**src/rtl/prbs_4ask_upsampler.sv**
```systemverilog
// PRBS-driven 4-ASK symbol source with sys_clk/4 sample and sys_clk/16 symbol strobes.
// Zero-stuff or sample-and-hold 4x upsampling onto x_out for the time-shared filter.
module prbs_4ask_upsampler #(
  parameter int unsigned               WIDTH = 18,
  parameter logic [14:0]               SEED  = 15'h0001,
  parameter logic signed [WIDTH-1:0]   LVL_A = 18'sd32768,
  parameter bit                        HOLD  = 1'b0
) (
  input  logic                    sys_clk,
  input  logic                    reset,
  input  logic                    run,
  output logic                    sam_clk_en,
  output logic                    sym_clk_en,
  output logic signed [WIDTH-1:0] x_out,
  output logic [1:0]              sym_out
);

  localparam int unsigned CNT_W  = 4;
  localparam int unsigned LFSR_W = 15;
  localparam int unsigned WIDE_W = WIDTH + 2;

  // Levels are formed two bits wider so 3*LVL_A is exact before narrowing.
  localparam logic signed [WIDE_W-1:0] LVL_A_W  = WIDE_W'(LVL_A);
  localparam logic signed [WIDE_W-1:0] LVL_3A_W = LVL_A_W + LVL_A_W + LVL_A_W;

  logic [CNT_W-1:0]        cnt_q,  cnt_d;
  logic [LFSR_W-1:0]       lfsr_q, lfsr_d;
  logic signed [WIDTH-1:0] x_q,    x_d;
  logic [1:0]              sym_q,  sym_d;

  function automatic logic [LFSR_W-1:0] lfsr_step(input logic [LFSR_W-1:0] s);
    return {s[13:0], s[14] ^ s[13]};
  endfunction

  function automatic logic signed [WIDTH-1:0] gray_map(input logic [1:0] s);
    logic signed [WIDE_W-1:0] lvl;
    case (s)
      2'b00:   lvl = -LVL_3A_W;
      2'b01:   lvl = -LVL_A_W;
      2'b11:   lvl = LVL_A_W;
      default: lvl = LVL_3A_W;
    endcase
    return WIDTH'(lvl);
  endfunction

  // Strobes decode straight from the registered counter so they align with cnt.
  assign sam_clk_en = run & (cnt_q[1:0] == 2'b11);
  assign sym_clk_en = run & (cnt_q == 4'hF);

  always_comb begin
    cnt_d  = cnt_q;
    lfsr_d = lfsr_q;
    x_d    = x_q;
    sym_d  = sym_q;
    if (run) begin
      cnt_d = cnt_q + 4'd1;
    end
    if (sym_clk_en) begin
      lfsr_d = lfsr_step(lfsr_step(lfsr_q));
      sym_d  = lfsr_d[1:0];
      x_d    = gray_map(lfsr_d[1:0]);
    end else if (sam_clk_en && !HOLD) begin
      x_d = '0;
    end
  end

  always_ff @(posedge sys_clk or posedge reset) begin
    if (reset) begin
      cnt_q  <= '0;
      lfsr_q <= SEED;
      x_q    <= '0;
      sym_q  <= 2'b00;
    end else begin
      cnt_q  <= cnt_d;
      lfsr_q <= lfsr_d;
      x_q    <= x_d;
      sym_q  <= sym_d;
    end
  end

  assign x_out   = x_q;
  assign sym_out = sym_q;

endmodule

```
**config.mk**
```make
export PLATFORM = ihp-sg13g2
export DESIGN_NAME = prbs_4ask_upsampler
export DESIGN_NICKNAME = d
export VERILOG_FILES = /design/src/rtl/prbs_4ask_upsampler.sv
export SDC_FILE = /design/constraint.sdc
export NUM_CORES = 1
export LEC_CHECK = 0
export BUFFER_PORTS_ARGS = -buffer_cell sg13g2_buf_2
export CORE_UTILIZATION = 45
export CTS_CLUSTER_SIZE = 4
export DETAILED_ROUTE_END_ITERATION = 16
export HOLD_SLACK_MARGIN = 0.05
export PLACE_DENSITY_LB_ADDON = 0.25
export SETUP_SLACK_MARGIN = 0.3
export SLEW_MARGIN = 25
export SYNTH_ARGS = -nofsm -noshare
export SYNTH_HDL_FRONTEND = slang
export SYNTH_SLANG_ARGS = --single-unit
```
**constraint.sdc**
```tcl
create_clock -name sys_clk -period 1.59 [get_ports sys_clk]
set_input_delay 0.318 -clock sys_clk [delete_from_list [all_inputs] [get_ports sys_clk]]
set_output_delay 0.318 -clock sys_clk [all_outputs]
set_load 0.02 [all_outputs]
```
==> flow_metrics.py, run 1 <==
metrics = {
    "final_layout": {
        "fin_nets": 103,
        "final_cell_mix": "23 x dfrbpq_1, 15 x tielo, 14 x buf_2",
        "regArea_um2": 1130,
        "layout-drive-gt1-share": 0.152,
        "multi_input_area_um2": 468,
        "diodes": 0,
        "syn_to_final_growth_pct": 4.26,
        "mostFrequentLayoutCell": "dfrbpq_1",
        "n_fill_cell": 221,
    },
    "timing": {
        "hold_viol": 0,
        "fmax_ghz": 0.855,
        "drv_fanout": 0,
        "tightest_slew_ps": 219,
        "period_minus_slack_ps": 1170,
        "clock_skew_ps": 6.20,
        "rsz0062_at_grt": "no",
        "fin_hold_ws_ps": 277,
        "fin_crit_sh": 0.736,
        "tns_ps": 0,
        "setup-violations-final": 0,
        "slew_headroom": 0.913,
        "drv_slew": 0,
    },
    "clock_tree": {
        "cts_max_path_buffers": 2,
        "cts-root-buf": "buf_2",
        "post_cts.repair.setup_buffers": 0,
        "clkTransAtPathRegs_ps": 60,
        "holdBufCountCts": 0,
        "cts.sink_count": 23,
        "cts_tree": "built",
        "cts_buffers": 5,
        "clkLatencyLatePin_ps": 190,
        "cts_max_level": 2,
        "ctsResizeCount": 0,
    },
    "place": {
        "routabilityCongestion": 0.528,
        "port_buffers": 9,
        "hpwl_mm": 1.79,
    },
    "die": {
        "placeableCoreArea_um2": 3830,
        "core.rowCount": 16,
        "initial_core_util": 0.478,
        "fp.dieH_um": 98.8,
        "tap_cells": 0,
        "die-area_um2": 9760,
        "die_w_um": 98.8,
        "pin_count": 25,
    },
    "setup_path": {
        "cp.required_ps": 1270,
        "end_kind": "output pin",
        "path_class": "reg -> out",
        "startpoint_type": "register",
        "cp_data_arrival_time_ps": 850,
        "worstPathMaxFanout": 4,
    },
    "routing": {
        "drc": 0,
        "vias": 517,
        "wl_per_cell_um": 23.0,
        "postRouteAntennaNets": 0,
        "drt-total-wl_mm": 2.28,
        "post_drt_via_cell_ratio": 5.22,
        "drt-initial-drc-count": 12,
        "drtPass1Iterations": 4,
    },
    "grt": {
        "grt_pass1_vias": 621,
        "grt_usage": 0.0373,
        "gr-total-overflow": 0,
        "grt_start_max_net_pins": 9,
        "grt_pass1_wl_mm": 3.68,
        "antenna_found_initial": 0,
    },
    "synth": {
        "syn_inst": 83,
        "synth_area_per_cell_um2": 22.1,
        "syn-cell-area_um2": 1830,
        "ys_ff_latch": 23,
        "ys_types": 18,
        "ys.warnings.count": 1,
        "synth-seq-area-share": 0.615,
    },
    "pwr": {
        "p_sw_mw": 0.308,
        "internal_power_mw": 1.24,
        "ir_worst_vdd_mv": 7.22,
        "switching_share": 0.199,
        "power_density_nw_per_um2": 810,
        "power_frac_seq": 0.715,
        "power.share.clock": 0.113,
        "combPwrFrac": 0.171,
        "p_leak_nw": 128,
    },
    "job": {
        "drv_cap": 0,
    },
    "run_status": {
        "status": "completed",
    },
    "worst_hold_path": {
        "hold_class": "in -> reg",
    },
}
state kept, by name, summed over array words and instances, names as in the netlist:
name,cells
cnt_q,4
lfsr_q,15
x_out,3
sym_out,1
critical path: stages, from the launching register on:
cell and delay, ps:
dfrbpq_1 220, nand2_1 110, or2_1 150, inv_2 70, buf_2 110
layer usage:
metal	vias to the layer above	wire [µm]	global-route usage
Metal5	-	0	0
Metal4	0	0	0
Metal3	0	1270	0.0747
Metal2	231	1010	0.0734
Metal1	286	-	-
final timing paths:
check / startpoint / to / slack, ps / depth (start not counted)
worst max-delay path: cnt_q[2] / sym_clk_en / 420 / 4
worst min-delay path: run / cnt_q[0] / 280 / 2
worst max register to register: cnt_q[2] / lfsr_q[8] / 630 / 4
worst min register to register: cnt_q[0] / cnt_q[0] / 290 / 1
max in group asynchronous: reset / lfsr_q[11] / 880 / 3
min in group asynchronous: reset / x_out[15] / 430 / 2
power by group through the flow:
stage	logic, mW	registers (mW)	clock network (mW)
2_1_floorplan	0.209	1.13	0
3_3_place_gp	0.268	1.12	0
3_5_place_dp	0.262	1.13	0
4_1_cts	0.270	1.11	0.179
5_1_grt	0.298	1.12	0.204
6_report	0.265	1.11	0.175
per-stage QoR:
stage	instances	setup slack, ps	instance area (µm²)	util	power (mW)
6_report	99	420	1910	0.498	1.55
3_3_place_gp	93	470	1860	0.485	1.39
2_1_floorplan	97	517	1930	-	1.33
5_1_grt	99	318	1910	0.498	1.62
4_1_cts	99	403	1910	0.498	1.56
3_5_place_dp	93	462	1860	0.485	1.39
cell usage after synthesis:
library cell / n / area [µm²]
dfrbpq_1: 23 / 1130
buf_1: 16 / 116
mux2_1: 12 / 218
inv_1: 4 / 21.8
nand2_1: 4 / 29.0
xnor2_1: 4 / 58.1
a21o_1: 3 / 38.1
o21ai_1: 3 / 27.2
xor2_1: 3 / 43.5
a21oi_1: 2 / 18.1
nor3_1: 2 / 18.1
buf_16: 1 / 45.4
buf_4: 1 / 14.5
buf_8: 1 / 23.6
inv_2: 1 / 7.26
nand3_1: 1 / 9.07
or2_1: 1 / 9.07
tielo: 1 / 7.26
final cells by class:
cell class | count | area share
tie cells | 15 | 0.0570
inverters | 5 | 0.0152
multi-input cells | 35 | 0.245
flip-flops and latches | 23 | 0.590
clock inverters | 1 | 0.00285
clock buffers | 5 | 0.0238
repair buffers | 15 | 0.0656
cells by family (layout without fill, tap and decap cells):
kind of cell | Yosys count | in the layout | synth area share
buffers and inverters | 24 | 26 | 0.125
flip-flops | 23 | 23 | 0.615
multiplexers | 12 | 12 | 0.119
AO/OA/AOI/OAI | 8 | 8 | 0.0456
AND/OR/NAND/NOR | 8 | 8 | 0.0357
XOR/XNOR | 7 | 7 | 0.0555
other | 1 | 15 | 0.00396
Note: power is estimated with default switching activity, not from simulation.
==> run 2: changes to the inputs <==
--- a/config.mk
+++ b/config.mk
@@ -5,6 +5,7 @@
 export SDC_FILE = /design/constraint.sdc
 export NUM_CORES = 1
 export LEC_CHECK = 0
+export ABC_AREA = 1
 export BUFFER_PORTS_ARGS = -buffer_cell sg13g2_buf_2
 export CORE_UTILIZATION = 45
 export CTS_CLUSTER_SIZE = 4
==> constraint.sdc (replaced) <==
create_clock -name sys_clk -period 1.02 [get_ports sys_clk]
set_input_delay 0.204 -clock sys_clk [delete_from_list [all_inputs] [get_ports sys_clk]]
set_output_delay 0.204 -clock sys_clk [all_outputs]
set_load 0.02 [all_outputs]
==> run 2 against run 1 <==
Effect of this change: clock skew up 4.2 ps; sequential power up 46%; synthesized area up 8.5%; largest cell class unchanged; first-iteration DRC count rose to 4.3 times the previous value; the run now ends with setup timing unresolved; critical endpoint unchanged; critical path depth up 2; non-clock buffer count up 20.
==> flow_metrics.py, run 2 <==
metrics = {
    "setup_path": {
        "crit_slowest_cell": "dfrbpq_2",
        "max_stage_delay_ps": 200,
        "path_class": "reg -> out",
        "cp_top_family": "simple AND/OR/NAND/NOR gates",
        "startpoint_type": "register",
        "crit_chain": "nand2_2 -> nor2_2 -> nand3_1 -> buf_4 -> inv_8 -> buf_8",
        "cp_data_arrival_time_ps": 820,
        "worstPathMaxFanout": 2,
        "critPathBufInv": 3,
        "cp.required_ps": 820,
        "end_kind": "output pin",
    },
    "final_layout": {
        "fin_area_um2": 2520,
        "syn_to_final_growth_pct": 26.7,
        "instances_no_fill": 156,
        "largest_register": "lfsr_q",
        "layout-drive-gt1-share": 0.295,
        "mostFrequentLayoutCell": "nand2_1",
        "n_fill_cell": 236,
        "fin_nets": 160,
        "largest_register_ffs": 15,
        "diodes": 0,
        "final_cell_mix": "28 x nand2_1, 19 x nand3_1, 18 x dfrbpq_1",
    },
    "grt": {
        "antenna_found_initial": 0,
        "grt_pass1_vias": 855,
        "grt_pass1_wl_mm": 5.28,
        "grt_usage": 0.0476,
        "grt_start_max_net_pins": 9,
        "gr-total-overflow": 0,
    },
    "place": {
        "port_buffers": 9,
        "hpwl_mm": 2.29,
        "place_inst": 136,
        "dpl-instance-area_um2": 2120,
        "routabilityCongestion": 0.497,
    },
    "synth": {
        "synth-main-ff-cell": "dfrbpq_1",
        "synth_top_area_share": 0.567,
        "yosysMostFrequentCell": "nand2_1",
        "synth_top_area_cell": "dfrbpq_1",
        "ys_top_cells_by_area": "dfrbpq_1 57%, nand2_1 10%, nand3_1 8.7%",
        "synth_area_per_cell_um2": 16.2,
        "ys_ff_latch": 23,
        "synthTopCellsByCount": "28 x nand2_1, 23 x dfrbpq_1, 19 x nand3_1, 17 x buf_1, 9 x nand2_2",
        "ys_types": 17,
        "synth-seq-area-share": 0.567,
        "syn-cell-area_um2": 1990,
        "ys.warnings.count": 1,
        "syn_inst": 123,
    },
    "die": {
        "fp.dieH_um": 101,
        "core.rowCount": 17,
        "die-area_um2": 10300,
        "placeableCoreArea_um2": 4230,
        "pin_count": 25,
        "die_w_um": 101,
        "initial_core_util": 0.470,
        "tap_cells": 0,
    },
    "timing": {
        "fmax_ghz": 0.973,
        "drv_fanout": 0,
        "period_minus_slack_ps": 1030,
        "tightest_slew_ps": 235,
        "hold_viol": 0,
        "setup-violations-final": 2,
        "fin_crit_sh": 1.01,
        "fin_hold_ws_ps": 162,
        "setup_ws_ps": -7.28,
        "rsz0062_at_grt": "yes",
        "drv_slew": 0,
        "slew_headroom": 0.906,
        "clock_skew_ps": 10.4,
    },
    "routing": {
        "vias": 798,
        "drt-total-wl_mm": 3.29,
        "post_drt_via_cell_ratio": 5.12,
        "drt-initial-drc-count": 51,
        "postRouteAntennaNets": 0,
        "drc": 0,
        "wl_per_cell_um": 21.1,
        "drtPass1Iterations": 4,
    },
    "clock_tree": {
        "cts_max_path_buffers": 2,
        "clkLatencyLatePin_ps": 210,
        "cts_tree": "built",
        "cts.sink_count": 23,
        "clkTransAtPathRegs_ps": 60,
        "cts-root-buf": "buf_2",
        "cts_buffers": 5,
        "cts_max_level": 2,
        "holdBufCountCts": 0,
    },
    "pwr": {
        "power_density_nw_per_um2": 1070,
        "p_leak_nw": 123,
        "ir_worst_vdd_mv": 7.71,
    },
    "run_status": {
        "status": "finished with violations",
        "violations": "setup timing",
    },
    "worst_hold_path": {
        "hold_class": "in -> reg",
    },
    "job": {
        "drv_cap": 0,
    },
}
run 2: cell count changes in the layout (fill, tap and decap cells not counted), sizes merged, moves of 3 or more:
cell | before | now
buf | 20 | 40
inv | 6 | 9
mux2 | 12 | 0
nand2 | 4 | 37
nor2 | 0 | 4
a21o | 3 | 0
nand3 | 1 | 19
xnor2 | 4 | 1
run 2: path summary, 6_finish.rpt:
| check | start | slack, ps | endpoint | cells after the start |
|---|---|---|---|---|
| max | cnt_q[0] | -7 | sym_clk_en | 6 |
| min | run | 160 | cnt_q[0] | 2 |
| max reg2reg | cnt_q[0] | 20 | lfsr_q[7] | 9 |
| min reg2reg | lfsr_q[11] | 310 | lfsr_q[11] | 2 |
| max in group asynchronous | reset | 510 | cnt_q[0] | 3 |
| min in group asynchronous | reset | 210 | lfsr_q[12] | 2 |
run 2: cell families (layout without fill, tap and decap cells):
family / after synthesis / in the layout / share of synthesized area
xor gates and xnor gates: 6 / 6 / 0.0438
DFF: 23 / 23 / 0.567
buffers and inverters: 30 / 49 / 0.117
AOI/OAI and AO/OA: 2 / 2 / 0.00913
other: 1 / 15 / 0.00365
and+or+nand+nor: 61 / 61 / 0.259
run 2: per-stage QoR:
step / total power, mW / setup TNS [ps] / utilization / setup slack, ps
6_report: 2.69 / -12.3 / 0.596 / -7.28
5_1_grt: 2.82 / -489 / 0.596 / -85.9
4_1_cts: 2.50 / 0 / 0.553 / 9.33
3_5_place_dp: 2.09 / 0 / 0.501 / 54.4
3_3_place_gp: 2.08 / 0 / 0.501 / 93.5
2_1_floorplan: 1.97 / 0 / - / 93.4
run 2: worst reg2reg max path, stage delays in order, from the launching register on:
cell and delay [ps]:
dfrbpq_2 200, nand2_2 60, buf_1 70, buf_1 60, buf_2 70, nor3_2 90, buf_8 120, buf_1 70
nand3_1 100, nand2_1 50
run 2: layer usage:
layer	vias to the layer above	wire, µm	GRT usage
Metal5	-	0	0
Metal4	0	32	0
Metal3	4	1410	0.0726
Metal2	356	1840	0.125
Metal1	438	-	-
run 2: cell type report:
class / count / area (µm²) / share of cell area
Inverter: 8 / 58.1 / 0.0231
Clock buffer: 5 / 45.4 / 0.0180
Multi-Input combinational cell: 69 / 639 / 0.254
Tie cell: 15 / 109 / 0.0433
Clock inverter: 1 / 5.44 / 0.00216
Sequential cell: 23 / 1140 / 0.451
Timing Repair Buffer: 35 / 524 / 0.208
run 2: repair_timing:
action | CTS | global route
pin swaps | 9 | 4
endpoints found under the setup margin | 23 | 28
gates resized for setup | 13 | 16
gates cloned | 0 | 0
setup buffers | 10 | 4
run 2: power by group:
group / total (mW) / internal, mW / switching, mW
registers: 1.62 / 1.51 / 0.102
logic: 0.782 / 0.425 / 0.356
clock network: 0.290 / 0.101 / 0.189
total: 2.69 / 2.04 / 0.647
==> run 3: changes to the inputs <==
--- a/config.mk
+++ b/config.mk
@@ -12,6 +12,7 @@
 export DETAILED_ROUTE_END_ITERATION = 16
 export HOLD_SLACK_MARGIN = 0.05
 export PLACE_DENSITY_LB_ADDON = 0.25
+export REMOVE_ABC_BUFFERS = 1
 export SETUP_SLACK_MARGIN = 0.3
 export SLEW_MARGIN = 25
 export SYNTH_ARGS = -nofsm -noshare
==> run 3 against run 2 <==
Effect of this change: the flow now finishes without violations; combinational power is 2% higher; routed wire length is 4.5% lower; fmax is 6.0% higher; worst hold slack gained 23 ps; sequential share of layout area grew 0.49 points; count of clock-buffer cells in the layout did not move; global-route usage fell by 0.30 points; highest routed layer unchanged.
==> flow_metrics.py, run 3 (synthesis gave the netlist of run 2 again) <==
metrics = {
    "run_status": {
        "status": "completed",
    },
    "routing": {
        "drc": 0,
        "vias": 784,
        "wl_per_cell_um": 20.4,
        "drt-total-wl_mm": 3.14,
        "drt-initial-drc-count": 52,
        "postRouteAntennaNets": 0,
        "post_drt_via_cell_ratio": 5.09,
        "drtPass1Iterations": 4,
    },
    "timing": {
        "clock_skew_ps": 7.79,
        "fmax_ghz": 1.03,
        "tightest_slew_ps": 235,
        "rsz0062_at_grt": "yes",
        "hold_viol": 0,
        "period_minus_slack_ps": 969,
        "fin_hold_ws_ps": 185,
        "drv_slew": 0,
        "setup-violations-final": 0,
        "drv_fanout": 0,
        "slew_headroom": 0.906,
        "fin_crit_sh": 0.950,
    },
    "final_layout": {
        "fin_area_um2": 2490,
        "instances_no_fill": 154,
        "largest_register_ffs": 15,
        "mostFrequentLayoutCell": "nand2_1",
        "fin_nets": 158,
        "n_fill_cell": 225,
        "syn_to_final_growth_pct": 25.3,
        "layout-drive-gt1-share": 0.266,
        "final_cell_mix": "28 x nand2_1, 19 x nand3_1, 18 x dfrbpq_1",
        "diodes": 0,
        "largest_register": "lfsr_q",
    },
    "place": {
        "place_inst": 138,
        "port_buffers": 9,
        "routabilityCongestion": 0.516,
        "hpwl_mm": 2.24,
        "dpl-instance-area_um2": 2140,
    },
    "clock_tree": {
        "clkTransAtPathRegs_ps": 60,
        "cts-root-buf": "buf_2",
        "cts_tree": "built",
        "holdBufCountCts": 0,
        "clkLatencyLatePin_ps": 200,
        "cts_buffers": 5,
        "cts_max_level": 2,
        "cts_max_path_buffers": 2,
        "cts.sink_count": 23,
    },
    "die": {
        "pin_count": 25,
        "die-area_um2": 10300,
        "core.rowCount": 17,
        "placeableCoreArea_um2": 4230,
        "tap_cells": 0,
        "fp.dieH_um": 101,
        "initial_core_util": 0.470,
        "die_w_um": 101,
    },
    "worst_hold_path": {
        "worstHoldEndpoint": "cnt_q[0]",
        "hold_class": "in -> reg",
        "hp-start": "run",
        "holdPathStages": 2,
    },
    "setup_path": {
        "rr_endpoint": "lfsr_q[5]",
        "worstPathMaxFanout": 2,
        "cp_data_arrival_time_ps": 770,
        "r2r_setup_slack_ps": 70,
        "cp.required_ps": 820,
        "reg2reg_depth": 8,
        "reg2reg_from": "cnt_q[1]",
        "startpoint_type": "register",
        "end_kind": "output pin",
        "path_class": "reg -> out",
    },
    "pwr": {
        "p_leak_nw": 126,
        "p_total_mw": 2.68,
        "ir_worst_vdd_mv": 12.6,
        "power_density_nw_per_um2": 1080,
    },
    "grt": {
        "grt_pass1_vias": 842,
        "grt_usage": 0.0446,
        "grt_start_max_net_pins": 9,
        "antenna_found_initial": 0,
        "gr-total-overflow": 0,
        "grt_pass1_wl_mm": 5.15,
    },
    "job": {
        "drv_cap": 0,
    },
}
## run 3: cell count changes in the layout (fill, tap and decap cells not counted)
cell    before  now
buf_8       10    6
buf_16       2    4
inv_1        7    9
buf_2       10   11
buf_4        3    2
inv_2        1    0
inv_8        1    0
nor2_1       0    1
nor2_2       4    3
## run 3: final cells by class
type,count,area [µm²],share of cell area
clock inverters,1,5.44,0.00219
multi-input cells,69,635,0.255
tie cells,15,109,0.0437
flip-flops and latches,23,1140,0.456
clock buffers,5,45.4,0.0182
repair buffers,33,515,0.207
inverters,8,43.5,0.0175
## run 3: worst max path at each step
stage | from | endpoint | slack (ps) | depth (start not counted)
2_1_floorplan | cnt_q[0] | sym_clk_en | -370 | 4
5_1_grt | cnt_q[1] | sym_clk_en | -20 | 5
4_1_cts | cnt_q[1] | sym_clk_en | 60 | 5
3_3_place_gp | run | lfsr_q[6] | 100 | 7
6_report | cnt_q[1] | sym_clk_en | 50 | 5
3_5_place_dp | run | lfsr_q[4] | 70 | 8
## run 3: power breakdown
group          total (mW)  switching [mW]  internal (mW)
combinational       0.795           0.370          0.425
sequential           1.59          0.0844           1.51
clock               0.292           0.190          0.101
total                2.68           0.644           2.04
## run 3: through the flow
stage | utilization | TNS, ps | worst slack (ps)
after CTS | 0.556 | 0 | 61.5
final | 0.589 | 0 | 50.9
after detailed placement | 0.506 | 0 | 71.5
after global routing | 0.589 | -24.3 | -24.3
after global placement | 0.506 | 0 | 98.5
after floorplan | - | -4140 | -367
## run 3: timing repair
item | 4_1_cts | 5_1_grt
endpoints found under the hold margin | 0 | 0
setup buffers | 7 | 3
pin swaps | 17 | 2
endpoints found under the setup margin | 23 | 29
gates resized for setup | 11 | 12
## run 3: critical path, cell delays in order, from the launching register on
cell	delay, ps
dfrbpq_2	210
nand2_2	60
nor2_2	60
nand3_1	100
inv_1	50
buf_2	100
## run 3: per-layer routing
layer | global-route usage | vias up | wire length [µm]
Metal5 | 0 | - | 0
Metal4 | 0 | 0 | 31
Metal3 | 0.0671 | 14 | 1310
Metal2 | 0.118 | 335 | 1800
Metal1 | - | 435 | -
